`src/rtl/scp_containment_ctrl.sv`:
```
// SCP containment game controller: tracks per-colour run lengths on the light
// inputs, escalates/decays an alert level and traps light-toggling cheats.
module scp_containment_ctrl #(
    parameter int LEVELS     = 3,
    parameter int TIMER_W    = 6,
    parameter int T_YELLOW   = 10,
    parameter int T_RED      = 3,
    parameter int T_GREEN    = 20,
    parameter int T_BREACH   = 30,
    parameter int CHEAT_MIN  = 3,
    parameter int CHEAT_N    = 4,
    parameter int CHEAT_HOLD = 8
) (
    input  logic                         clock,
    input  logic                         reset,
    input  logic                         green,
    input  logic                         yellow,
    input  logic                         red,
    output logic [LEVELS-1:0]            alarm,
    output logic [$clog2(LEVELS+1)-1:0]  level,
    output logic [2:0]                   state,
    output logic [TIMER_W-1:0]           timer,
    output logic                         cheat_out
);

    localparam int LW = $clog2(LEVELS + 1);
    localparam int CW = $clog2(CHEAT_N + 1);

    localparam logic [TIMER_W-1:0] TY    = TIMER_W'(T_YELLOW);
    localparam logic [TIMER_W-1:0] TR    = TIMER_W'(T_RED);
    localparam logic [TIMER_W-1:0] TG    = TIMER_W'(T_GREEN);
    localparam logic [TIMER_W-1:0] TB    = TIMER_W'(T_BREACH);
    localparam logic [TIMER_W-1:0] TMIN  = TIMER_W'(CHEAT_MIN);
    localparam logic [TIMER_W-1:0] THOLD = TIMER_W'(CHEAT_HOLD);
    localparam logic [TIMER_W-1:0] TMAX  = {TIMER_W{1'b1}};
    localparam logic [LW-1:0]      LMAX  = LW'(LEVELS);
    localparam logic [CW-1:0]      CN    = CW'(CHEAT_N);

    typedef enum logic [1:0] {DARK, GREEN, YELLOW, RED} colour_t;
    typedef enum logic [2:0] {CALM = 3'd0, ALERT = 3'd1, BREACH = 3'd2, CHEAT = 3'd3} state_t;

    state_t               state_q, state_n;
    colour_t              prev_q, prev_n, colour;
    logic [LW-1:0]        level_q, level_n;
    logic [TIMER_W-1:0]   timer_q, timer_n, tn;
    logic [CW-1:0]        cnt_q, cnt_n;
    logic [LEVELS-1:0]    alarm_q, alarm_n;
    logic                 cheat_q, cheat_n;
    logic                 esc, dec;

    function automatic state_t lvl_state(input logic [LW-1:0] l);
        if (l == '0)
            return CALM;
        else if (l == LMAX)
            return BREACH;
        else
            return ALERT;
    endfunction

    always_comb begin
        colour  = DARK;
        state_n = state_q;
        prev_n  = prev_q;
        level_n = level_q;
        timer_n = timer_q;
        cnt_n   = cnt_q;
        tn      = '0;
        esc     = 1'b0;
        dec     = 1'b0;

        if (red)
            colour = RED;
        else if (yellow)
            colour = YELLOW;
        else if (green)
            colour = GREEN;

        if (state_q == CHEAT) begin
            // Inputs are ignored; the hold ends on the edge the count would hit 0.
            if (timer_q <= TIMER_W'(1)) begin
                timer_n = '0;
                prev_n  = DARK;
                cnt_n   = '0;
                state_n = lvl_state(level_q);
            end else begin
                timer_n = timer_q - TIMER_W'(1);
            end
        end else begin
            if (colour != prev_q) begin
                tn = (colour == DARK) ? '0 : TIMER_W'(1);
                if (prev_q != DARK && timer_q < TMIN)
                    cnt_n = cnt_q + CW'(1);
                else
                    cnt_n = '0;
            end else if (colour == DARK) begin
                tn = '0;
            end else begin
                tn = (timer_q == TMAX) ? timer_q : timer_q + TIMER_W'(1);
            end

            esc = (colour == YELLOW && tn == TY) || (colour == RED && tn == TR);
            dec = (colour == GREEN) && (level_q != '0) &&
                  (level_q == LMAX ? (tn == TB) : (tn == TG));

            timer_n = tn;
            if (esc) begin
                level_n = (level_q == LMAX) ? level_q : level_q + LW'(1);
                timer_n = '0;
                cnt_n   = '0;
            end else if (dec) begin
                level_n = level_q - LW'(1);
                timer_n = '0;
                cnt_n   = '0;
            end

            prev_n  = colour;
            state_n = lvl_state(level_n);
            if (cnt_n == CN) begin
                state_n = CHEAT;
                timer_n = THOLD;
            end
        end

        cheat_n = (state_n == CHEAT);
    end

    for (genvar i = 0; i < LEVELS; i++) begin : g_alarm
        assign alarm_n[i] = (level_n > LW'(i));
    end

    always_ff @(posedge clock) begin
        if (reset) begin
            state_q <= CALM;
            prev_q  <= DARK;
            level_q <= '0;
            timer_q <= '0;
            cnt_q   <= '0;
            alarm_q <= '0;
            cheat_q <= 1'b0;
        end else begin
            state_q <= state_n;
            prev_q  <= prev_n;
            level_q <= level_n;
            timer_q <= timer_n;
            cnt_q   <= cnt_n;
            alarm_q <= alarm_n;
            cheat_q <= cheat_n;
        end
    end

    assign alarm     = alarm_q;
    assign level     = level_q;
    assign state     = state_q;
    assign timer     = timer_q;
    assign cheat_out = cheat_q;

endmodule

```
`config.mk`:
```
export PLATFORM = ihp-sg13g2
export DESIGN_NAME = scp_containment_ctrl
export DESIGN_NICKNAME = d
export VERILOG_FILES = /design/src/rtl/scp_containment_ctrl.sv
export SDC_FILE = /design/constraint.sdc
export NUM_CORES = 1
export LEC_CHECK = 0
export BUFFER_PORTS_ARGS = -buffer_cell sg13g2_buf_4
export CAP_MARGIN = 5
export CORE_ASPECT_RATIO = 1.2
export CORE_MARGIN = 30
export CORE_UTILIZATION = 55
export DETAILED_ROUTE_END_ITERATION = 12
export PLACE_DENSITY = 0.85
export RECOVER_POWER = 100
export SLEW_MARGIN = 10
export SYNTH_ARGS = -nofsm -noshare
export SYNTH_HDL_FRONTEND = slang
export SYNTH_SLANG_ARGS = --single-unit
```
`constraint.sdc`:
```
create_clock -name clock -period 5.75 [get_ports clock]
set_clock_uncertainty 0.1 [all_clocks]
set_input_delay 1.725 -clock clock [delete_from_list [all_inputs] [get_ports clock]]
set_output_delay 1.725 -clock clock [all_outputs]
set_load 0.1 [all_outputs]
```
==> impl_metrics.csv, run 1 <==
group,metric,value,unit
finish,final_cell_mix,"buf_1 (31), nand2_1 (26), o21ai_1 (24)",
floorplan,core_area,0.00494,mm2
global_route,antenna_found_initial,0,
critical_path,crit_arrival,3.43,ns
power_and_ir_drop,pwr-share-seq,0.632,
synthesis,post_synth.cell_area_avg,12.7,um2
power_and_ir_drop,pwr-share-clk,0.222,
sta,drv_slew,0,
clock_network,cts_setup_buffers,0,
clock_network,cts_resized,0,
sta,setup_viol,0,
routing,vias_per_cell,6.44,
placement,port_buffers,18,
sta,fin_crit_sh,0.604,
clock_network,cts-buffers-inserted,5,
sta,rsz0062_at_grt,"false",
sta,fanout_violations,0,
critical_path,cp_max_fo,8,
critical_path,crit_path_end_kind,"register",
synthesis,synth_flop_cell,"dfrbpq_1",
routing,wl,5940,um
clock_network,cts_sinks,18,
synthesis,yosys.area.top_type,"dfrbpq_1",
global_route,grt_first_pass_wirelength,9610,um
power_and_ir_drop,leakagePower,120,nW
floorplan,die_y,139,um
routing,drtAntennaViolNets,0,
floorplan,start_util,0.578,
floorplan,die_area,0.0175,mm2
power_and_ir_drop,netSwitchingPower,0.0607,mW
power_and_ir_drop,p_int,0.219,mW
synthesis,netlist_top_cells_area,"dfrbpq_1 (31%), o21ai_1 (7.6%), a21oi_1 (7.0%)",
synthesis,yosysWarnings,1,
flow_run,maxCapViolations,0,
sta,fmax,288,MHz
sta,setup_tns,0,ns
critical_path,crit_type,"in2reg",
routing,drc_errors,0,
synthesis,ys_ff_latch,18,
routing,drt_pass1_iterations,4,
synthesis,netlist_area,0.00285,mm2
floorplan,well_tap_count,0,
finish,final_nets,274,
global_route,grt_usage,0.0483,
clock_network,insertion_delay,0.19,ns
min_path,min_path_type,"reg2reg",
routing,wl_per_cell,22.1,um
placement,dp.final_hpwl,4820,um
power_and_ir_drop,peakVddDrop,1.56,mV
global_route,grt_overflow,0,
placement,place.gp.congestion,0.490,
sta,relSlewSlack,0.826,
floorplan,io_pins,20,
synthesis,synth_top_area_share,0.309,
clock_network,cts_buffer_depth,2,
run_status,outcome,"completed",
placement,postPlaceCellArea,0.00320,mm2
sta,final_hold_viol_count,0,
sta,worst_pin_slew,0.435,ns
floorplan,die_x,126,um
finish,drive_gt1_frac,0.0446,
finish,final_common_cell,"buf_1",
power_and_ir_drop,fin_total_pwr,0.280,mW
clock_network,h-tree-depth,2,
power_and_ir_drop,powerDensity,88.7,mW/mm2
critical_path,required,5.70,ns
sta,hold_slack,0.245,ns
floorplan,rows,20,
routing,num_vias,1732,
finish,nFillCells,277,
synthesis,seq_area_frac_synth,0.309,
synthesis,yosysUniqueCellTypes,36,
power_and_ir_drop,swShare,0.216,
clock_network,cts_tree,"done",
clock_network,ctsHoldBuffers,0,
routing,drt_iter0_markers,169,
clock_network,root_buffer,"buf_4",
global_route,grt_pass1_vias,1605,
finish,areaGrowthSynthToFinish,10.9,%
finish,final_cell_area,0.00316,mm2
sta,period_minus_slack,3.48,ns
finish,n_antenna_cell,0,
synthesis,synth_cells,224,
power_and_ir_drop,combPwrFrac,0.146,
clock_network,clkTransAtPathRegs,0.04,ns
global_route,grt_max_degree,9,
critical_path,cp-start-kind,"input port",
[through the flow]
stage               worst slack, ns  std cells  utilization
CTS                            2.49        269        0.665
global placement               2.33        262        0.648
global route                   2.13        269        0.640
finish                         2.27        269        0.640
detailed placement             2.29        262        0.648
floorplan                      2.73        241            -
[power groups by stage]
stage | logic [mW] | registers [mW] | clock network, mW
after floorplan | 0.0277 | 0.185 | 0
after global routing | 0.0446 | 0.177 | 0.0697
final | 0.0409 | 0.177 | 0.0622
after global placement | 0.0420 | 0.179 | 0
after detailed placement | 0.0424 | 0.179 | 0
after CTS | 0.0426 | 0.177 | 0.0649
[synth_stat cells, types with 2 or more instances]
cell and count:
nand2b_1 6, a21oi_1 22, dfrbpq_1 18, nor3_1 14, nor2_2 2, or4_1 2
nand4_1 2, nor4_1 3, nand2_1 26, and2_1 15, o21ai_1 24, and4_1 3
or2_1 7, buf_1 7, a22oi_1 5, nand3b_1 2, a21o_1 7, a221oi_1 9
inv_1 8, buf_2 2, buf_8 3, nand3_1 8, nor2_1 16
[registers in the layout (all words and copies together) (netlist names)]
| name | flops |
|---|---|
| timer | 6 |
| alarm | 2 |
| state | 2 |
| cheat_out | 1 |
| level | 2 |
| prev_q | 2 |
| cnt_q | 3 |
[worst paths after layout]
kind	start	to	slack (ns)	depth (start not counted)
worst max-delay path	red	timer[2]	2.27	10
worst min-delay path	timer[0]	timer[2]	0.25	1
worst min register to register	timer[0]	timer[2]	0.25	1
worst max register to register	timer[2]	timer[2]	3.63	10
[layer usage]
metal	up-vias	track usage	routed length, um
Metal1	879	-	-
Metal2	769	0.134	2990
Metal3	82	0.0664	2440
Metal4	2	0.000786	492
Metal5	-	0	24
[layout make-up]
cell class / instances / area (um2) / share of cell area
multi-input cells: 182 / 1740 / 0.550
flip-flops and latches: 18 / 882 / 0.279
repair buffers: 34 / 269 / 0.0850
tie cells: 19 / 138 / 0.0436
clock buffers: 5 / 72.6 / 0.0230
inverters: 9 / 50.8 / 0.0161
clock inverters: 2 / 10.9 / 0.00344
[kinds of logic after synthesis]
kind of cell | Yosys count | synth area share
simple gates | 113 | 0.361
xor+xnor | 2 | 0.0102
buf+inv | 22 | 0.0719
other cells | 2 | 0.00509
compound gates | 67 | 0.242
flops | 18 | 0.309
[worst max-delay path: stages]
cell and delay, ns:
dlygate4sd2_1 0.20, buf_1 0.13, nor2_1 0.13, nand3_1 0.16
a221oi_1 0.26, and4_1 0.29, nor3_1 0.07, nor3_1 0.23
o21ai_1 0.10, a221oi_1 0.14
(Power assumes the default switching activity.)
==> inputs of run 2 (changes only) <==
--- a/config.mk
+++ b/config.mk
@@ -9,9 +9,9 @@
 export CAP_MARGIN = 5
 export CORE_ASPECT_RATIO = 1.2
 export CORE_MARGIN = 30
-export CORE_UTILIZATION = 55
+export CORE_UTILIZATION = 53
 export DETAILED_ROUTE_END_ITERATION = 12
-export PLACE_DENSITY = 0.85
+export PLACE_DENSITY = 0.86
 export RECOVER_POWER = 100
 export SLEW_MARGIN = 10
 export SYNTH_ARGS = -nofsm -noshare
==> constraint.sdc (replaced) <==
create_clock -name clock -period 3.1 [get_ports clock]
set_clock_uncertainty 0.1 [all_clocks]
set_input_delay 0.93 -clock clock [delete_from_list [all_inputs] [get_ports clock]]
set_output_delay 0.93 -clock clock [all_outputs]
set_load 0.1 [all_outputs]
==> impl_metrics.csv, run 2 (same netlist as run 1, synthesis figures left out) <==
group,metric,value,unit
run_status,outcome,"completed",
clock_network,cts_setup_buffers,0,
sta,final_hold_viol_count,0,
min_path,min_delay_path_depth,2,
clock_network,h-tree-depth,2,
floorplan,die_area,0.0178,mm2
clock_network,cts_resized,0,
routing,vias_per_cell,6.40,
placement,port_buffers,18,
clock_network,root_buffer,"buf_4",
sta,relSlewSlack,0.828,
sta,setup_tns,0,ns
sta,fmax,370,MHz
floorplan,well_tap_count,0,
sta,period_minus_slack,2.70,ns
clock_network,cts_sinks,18,
routing,topRoutingLayerUsed,"Metal5",
clock_network,clkTransAtPathRegs,0.04,ns
min_path,min_path_type,"reg2reg",
power_and_ir_drop,leakagePower,141,nW
finish,multi_input_area,0.00174,mm2
power_and_ir_drop,powerDensity,165,mW/mm2
finish,area.sequential,882,um2
routing,num_vias,1714,
critical_path,rr_startpoint,"timer[0]",
power_and_ir_drop,fin_total_pwr,0.521,mW
floorplan,rows,21,
sta,worst_pin_slew,0.430,ns
placement,place.gp.congestion,0.477,
routing,drtAntennaViolNets,0,
power_and_ir_drop,peakVddDrop,2.12,mV
critical_path,ff2ff_path_depth,9,
finish,areaGrowthSynthToFinish,10.8,%
finish,nFillCells,310,
critical_path,required,3.04,ns
global_route,grt_max_degree,9,
routing,wl_metal3,2430,um
clock_network,cts-buffers-inserted,5,
finish,n_antenna_cell,0,
critical_path,cp_cell_sequence,"dlygate4sd2_1 -> buf_1 -> and2_1 -> a21o_1 -> a21o_1 -> a221oi_1 -> nor3_1 -> nor3_1 -> o21ai_1 -> a221oi_1",
routing,drc_errors,0,
routing,wl,6060,um
clock_network,cts_buffer_depth,2,
floorplan,die_x,127,um
floorplan,core_area,0.00526,mm2
routing,wl_per_cell,22.6,um
finish,final_cell_mix,"buf_1 (30), nand2_1 (26), o21ai_1 (24)",
clock_network,ctsHoldBuffers,0,
finish,drive_gt1_frac,0.0485,
sta,drv_slew,0,
clock_network,cts_tree,"done",
min_path,min_to,"cnt_q[1]",
sta,setup_viol,0,
global_route,grt_usage,0.0491,
floorplan,start_util,0.542,
critical_path,crit_type,"in2reg",
finish,final_nets,273,
placement,dp.final_hpwl,4800,um
floorplan,die_y,140,um
placement,place_ws,0.466,ns
critical_path,crit_path_end_kind,"register",
routing,drt_pass1_iterations,4,
clock_network,insertion_delay,0.19,ns
sta,rsz0062_at_grt,"false",
floorplan,io_pins,20,
critical_path,cp-start-kind,"input port",
critical_path,timing.rr.end,"timer[2]",
critical_path,max_stage_delay,0.37,ns
global_route,antenna_found_initial,0,
global_route,grt_overflow,0,
flow_run,maxCapViolations,0,
finish,final_common_cell,"buf_1",
critical_path,crit_arrival,2.64,ns
routing,drt_iter0_markers,162,
global_route,grt_first_pass_wirelength,9980,um
critical_path,cp_slowest_cell,"a221oi_1",
routing,wirelength_metal2,3290,um
min_path,min_from,"cnt_q[1]",
sta,fin_crit_sh,0.871,
finish,largest_reg_flops,6,
sta,fin_ws,0.399,ns
critical_path,reg2reg_slack,1.09,ns
sta,fanout_violations,0,
critical_path,cp_max_fo,8,
global_route,grt_pass1_vias,1637,
routing,wl_metal4,327,um
==> run 2: cell count changes in the layout (fill, tap and decap cells not counted) <==
cell	change
buf_1	-1
nor2_1	-1
nor2_2	+1
==> run 2: how the worst max path moves through the flow <==
| stage | depth (start not counted) | from | slack (ns) | end |
|---|---|---|---|---|
| CTS | 11 | red | 0.66 | state[0] |
| global placement | 11 | red | 0.48 | state[0] |
| finish | 10 | red | 0.40 | timer[2] |
| floorplan | 9 | green | 0.87 | cnt_q[2] |
| global route | 10 | red | 0.28 | timer[2] |
| detailed placement | 11 | red | 0.47 | state[0] |
==> run 2: worst max-delay path, delay by kind of cell <==
family          cells  cell delay, ns
compound gates      5            0.92
buf+inv             2            0.34
simple gates        3            0.46
==> run 2: through the flow <==
step                 util  hold slack [ns]  cell area [um2]  cells
global placement    0.607            0.229             3190    261
CTS                 0.622            0.250             3270    268
finish              0.600            0.251             3160    268
global route        0.600            0.266             3160    268
floorplan               -            0.207             2970    241
detailed placement  0.607            0.239             3190    261
==> run 2: final cells by class <==
type	instances	area share
clock buffer	5	0.0230
clock inverter	2	0.00345
multi-input combinational	182	0.552
timing repair buffer	33	0.0828
inverter	9	0.0161
sequential	18	0.279
tie	19	0.0437
==> run 2: per-layer routing <==
layer   GRT usage  vias up
Metal2      0.134      766
Metal4    0.00181        2
Metal1          -      880
Metal3     0.0682       66
Metal5          0        -
==> run 2: where the power goes <==
part	total [mW]	switching, mW	internal, mW
registers	0.329	0.00648	0.323
logic	0.0749	0.0518	0.0231
clock network	0.117	0.0556	0.0612
total	0.521	0.114	0.407
==> inputs of run 3 (changes only) <==
--- a/config.mk
+++ b/config.mk
@@ -7,7 +7,6 @@
 export LEC_CHECK = 0
 export BUFFER_PORTS_ARGS = -buffer_cell sg13g2_buf_4
 export CAP_MARGIN = 5
-export CORE_ASPECT_RATIO = 1.2
 export CORE_MARGIN = 30
 export CORE_UTILIZATION = 53
 export DETAILED_ROUTE_END_ITERATION = 12
==> impl_metrics.csv, run 3 (same netlist as run 1, synthesis figures left out) <==
group,metric,value,unit
power_and_ir_drop,peakVddDrop,1.53,mV
routing,drtAntennaViolNets,0,
clock_network,cts_buffer_depth,2,
min_path,min_path_type,"reg2reg",
floorplan,core_area,0.00524,mm2
critical_path,cp_num_buf_inv,2,
placement,placedCellCount,262,
power_and_ir_drop,combPwrFrac,0.146,
power_and_ir_drop,powerDensity,164,mW/mm2
clock_network,cts-buffers-inserted,5,
finish,final_util,0.603,
power_and_ir_drop,fin_total_pwr,0.518,mW
routing,vias_per_cell,6.25,
power_and_ir_drop,p_int,0.407,mW
routing,wl_per_cell,21.7,um
critical_path,timing.rr.end,"timer[2]",
critical_path,ff2ff_path_depth,9,
power_and_ir_drop,swShare,0.215,
global_route,grt_usage,0.0463,
global_route,antenna_found_initial,0,
sta,drv_slew,0,
clock_network,cts_setup_buffers,0,
global_route,grt_pass1_vias,1579,
sta,final_hold_viol_count,0,
critical_path,cp_slowest_cell,"and4_1",
critical_path,cp_max_fo,8,
critical_path,cp_cell_sequence,"dlygate4sd2_1 -> buf_1 -> nor2_1 -> nand3_1 -> a221oi_1 -> and4_1 -> nor3_1 -> nor3_1 -> o21ai_1 -> a221oi_1",
critical_path,crit_arrival,2.63,ns
global_route,grt_max_degree,9,
floorplan,rows,19,
sta,relSlewSlack,0.827,
routing,num_vias,1680,
routing,drt_iter0_markers,184,
sta,fin_crit_sh,0.866,
finish,final_common_cell,"buf_1",
floorplan,well_tap_count,0,
floorplan,die_x,133,um
routing,drc_errors,0,
sta,fin_ws,0.416,ns
finish,final_cells,269,
finish,areaGrowthSynthToFinish,10.9,%
min_path,min_from,"timer[0]",
routing,drt_pass1_iterations,4,
clock_network,insertion_delay,0.18,ns
finish,final_cell_area,0.00316,mm2
power_and_ir_drop,pwr-share-seq,0.634,
power_and_ir_drop,pwr-share-clk,0.220,
finish,drive_gt1_frac,0.0446,
floorplan,io_pins,20,
critical_path,crit_type,"in2reg",
routing,wl,5840,um
sta,fmax,373,MHz
global_route,grt_first_pass_wirelength,9600,um
placement,postPlaceCellArea,0.00320,mm2
placement,dp.final_hpwl,4790,um
min_path,min_to,"timer[2]",
placement,place.gp.congestion,0.509,
floorplan,die_y,133,um
sta,period_minus_slack,2.68,ns
finish,largest_reg_flops,6,
sta,setup_tns,0,ns
power_and_ir_drop,netSwitchingPower,0.111,mW
flow_run,maxCapViolations,0,
placement,place_ws,0.493,ns
run_status,outcome,"completed",
power_and_ir_drop,leakagePower,138,nW
min_path,min_delay_path_depth,1,
clock_network,root_buffer,"buf_4",
critical_path,required,3.05,ns
sta,setup_viol,0,
placement,port_buffers,18,
finish,final_nets,274,
clock_network,h-tree-depth,2,
sta,rsz0062_at_grt,"false",
clock_network,ctsHoldBuffers,0,
finish,n_antenna_cell,0,
clock_network,cts_resized,0,
sta,fanout_violations,0,
critical_path,reg2reg_slack,1.15,ns
clock_network,cts_tree,"done",
critical_path,crit_family,"simple AND/OR/NAND/NOR gates",
floorplan,die_area,0.0178,mm2
critical_path,rr_startpoint,"timer[5]",
critical_path,max_stage_delay,0.29,ns
sta,worst_pin_slew,0.435,ns
clock_network,clkTransAtPathRegs,0.04,ns
clock_network,cts_sinks,18,
sta,hold_slack,0.246,ns
finish,final_cell_mix,"buf_1 (31), nand2_1 (26), o21ai_1 (24)",
critical_path,cp-start-kind,"input port",
critical_path,crit_path_end_kind,"register",
floorplan,start_util,0.544,
global_route,grt_overflow,0,
-- run 3: cell types whose count changed in the layout (fill, tap and decap cells not counted) --
cell    delta
buf_1      +1
nor2_1     +1
nor2_2     -1
-- run 3: worst max-delay path by stage --
| stage | start | endpoint | slack, ns | depth (start not counted) |
|---|---|---|---|---|
| final | red | timer[2] | 0.42 | 10 |
| after global routing | red | timer[2] | 0.29 | 10 |
| after CTS | red | state[0] | 0.69 | 11 |
| after detailed placement | red | state[0] | 0.49 | 11 |
| after global placement | red | state[0] | 0.51 | 11 |
| after floorplan | green | cnt_q[2] | 0.87 | 9 |
-- run 3: layout make-up --
| type | count | area (um2) |
|---|---|---|
| Timing Repair Buffer | 34 | 269 |
| Inverter | 9 | 50.8 |
| Multi-Input combinational cell | 182 | 1740 |
| Clock inverter | 2 | 10.9 |
| Tie cell | 19 | 138 |
| Sequential cell | 18 | 882 |
| Clock buffer | 5 | 72.6 |
| Fill cell | 311 | 2080 |
-- run 3: power groups by stage --
| stage | Clock (mW) | Combinational (mW) | Sequential, mW |
|---|---|---|---|
| floorplan | 0 | 0.0513 | 0.343 |
| global placement | 0 | 0.0776 | 0.332 |
| detailed placement | 0 | 0.0785 | 0.332 |
| CTS | 0.117 | 0.0788 | 0.329 |
| global route | 0.125 | 0.0827 | 0.329 |
| finish | 0.114 | 0.0756 | 0.329 |
-- run 3: metal layers --
layer,global-route usage,vias up,routed length [um]
Metal5,0,-,0
Metal4,0.000778,0,257
Metal3,0.0683,57,2510
Metal2,0.122,738,3070
Metal1,-,885,-
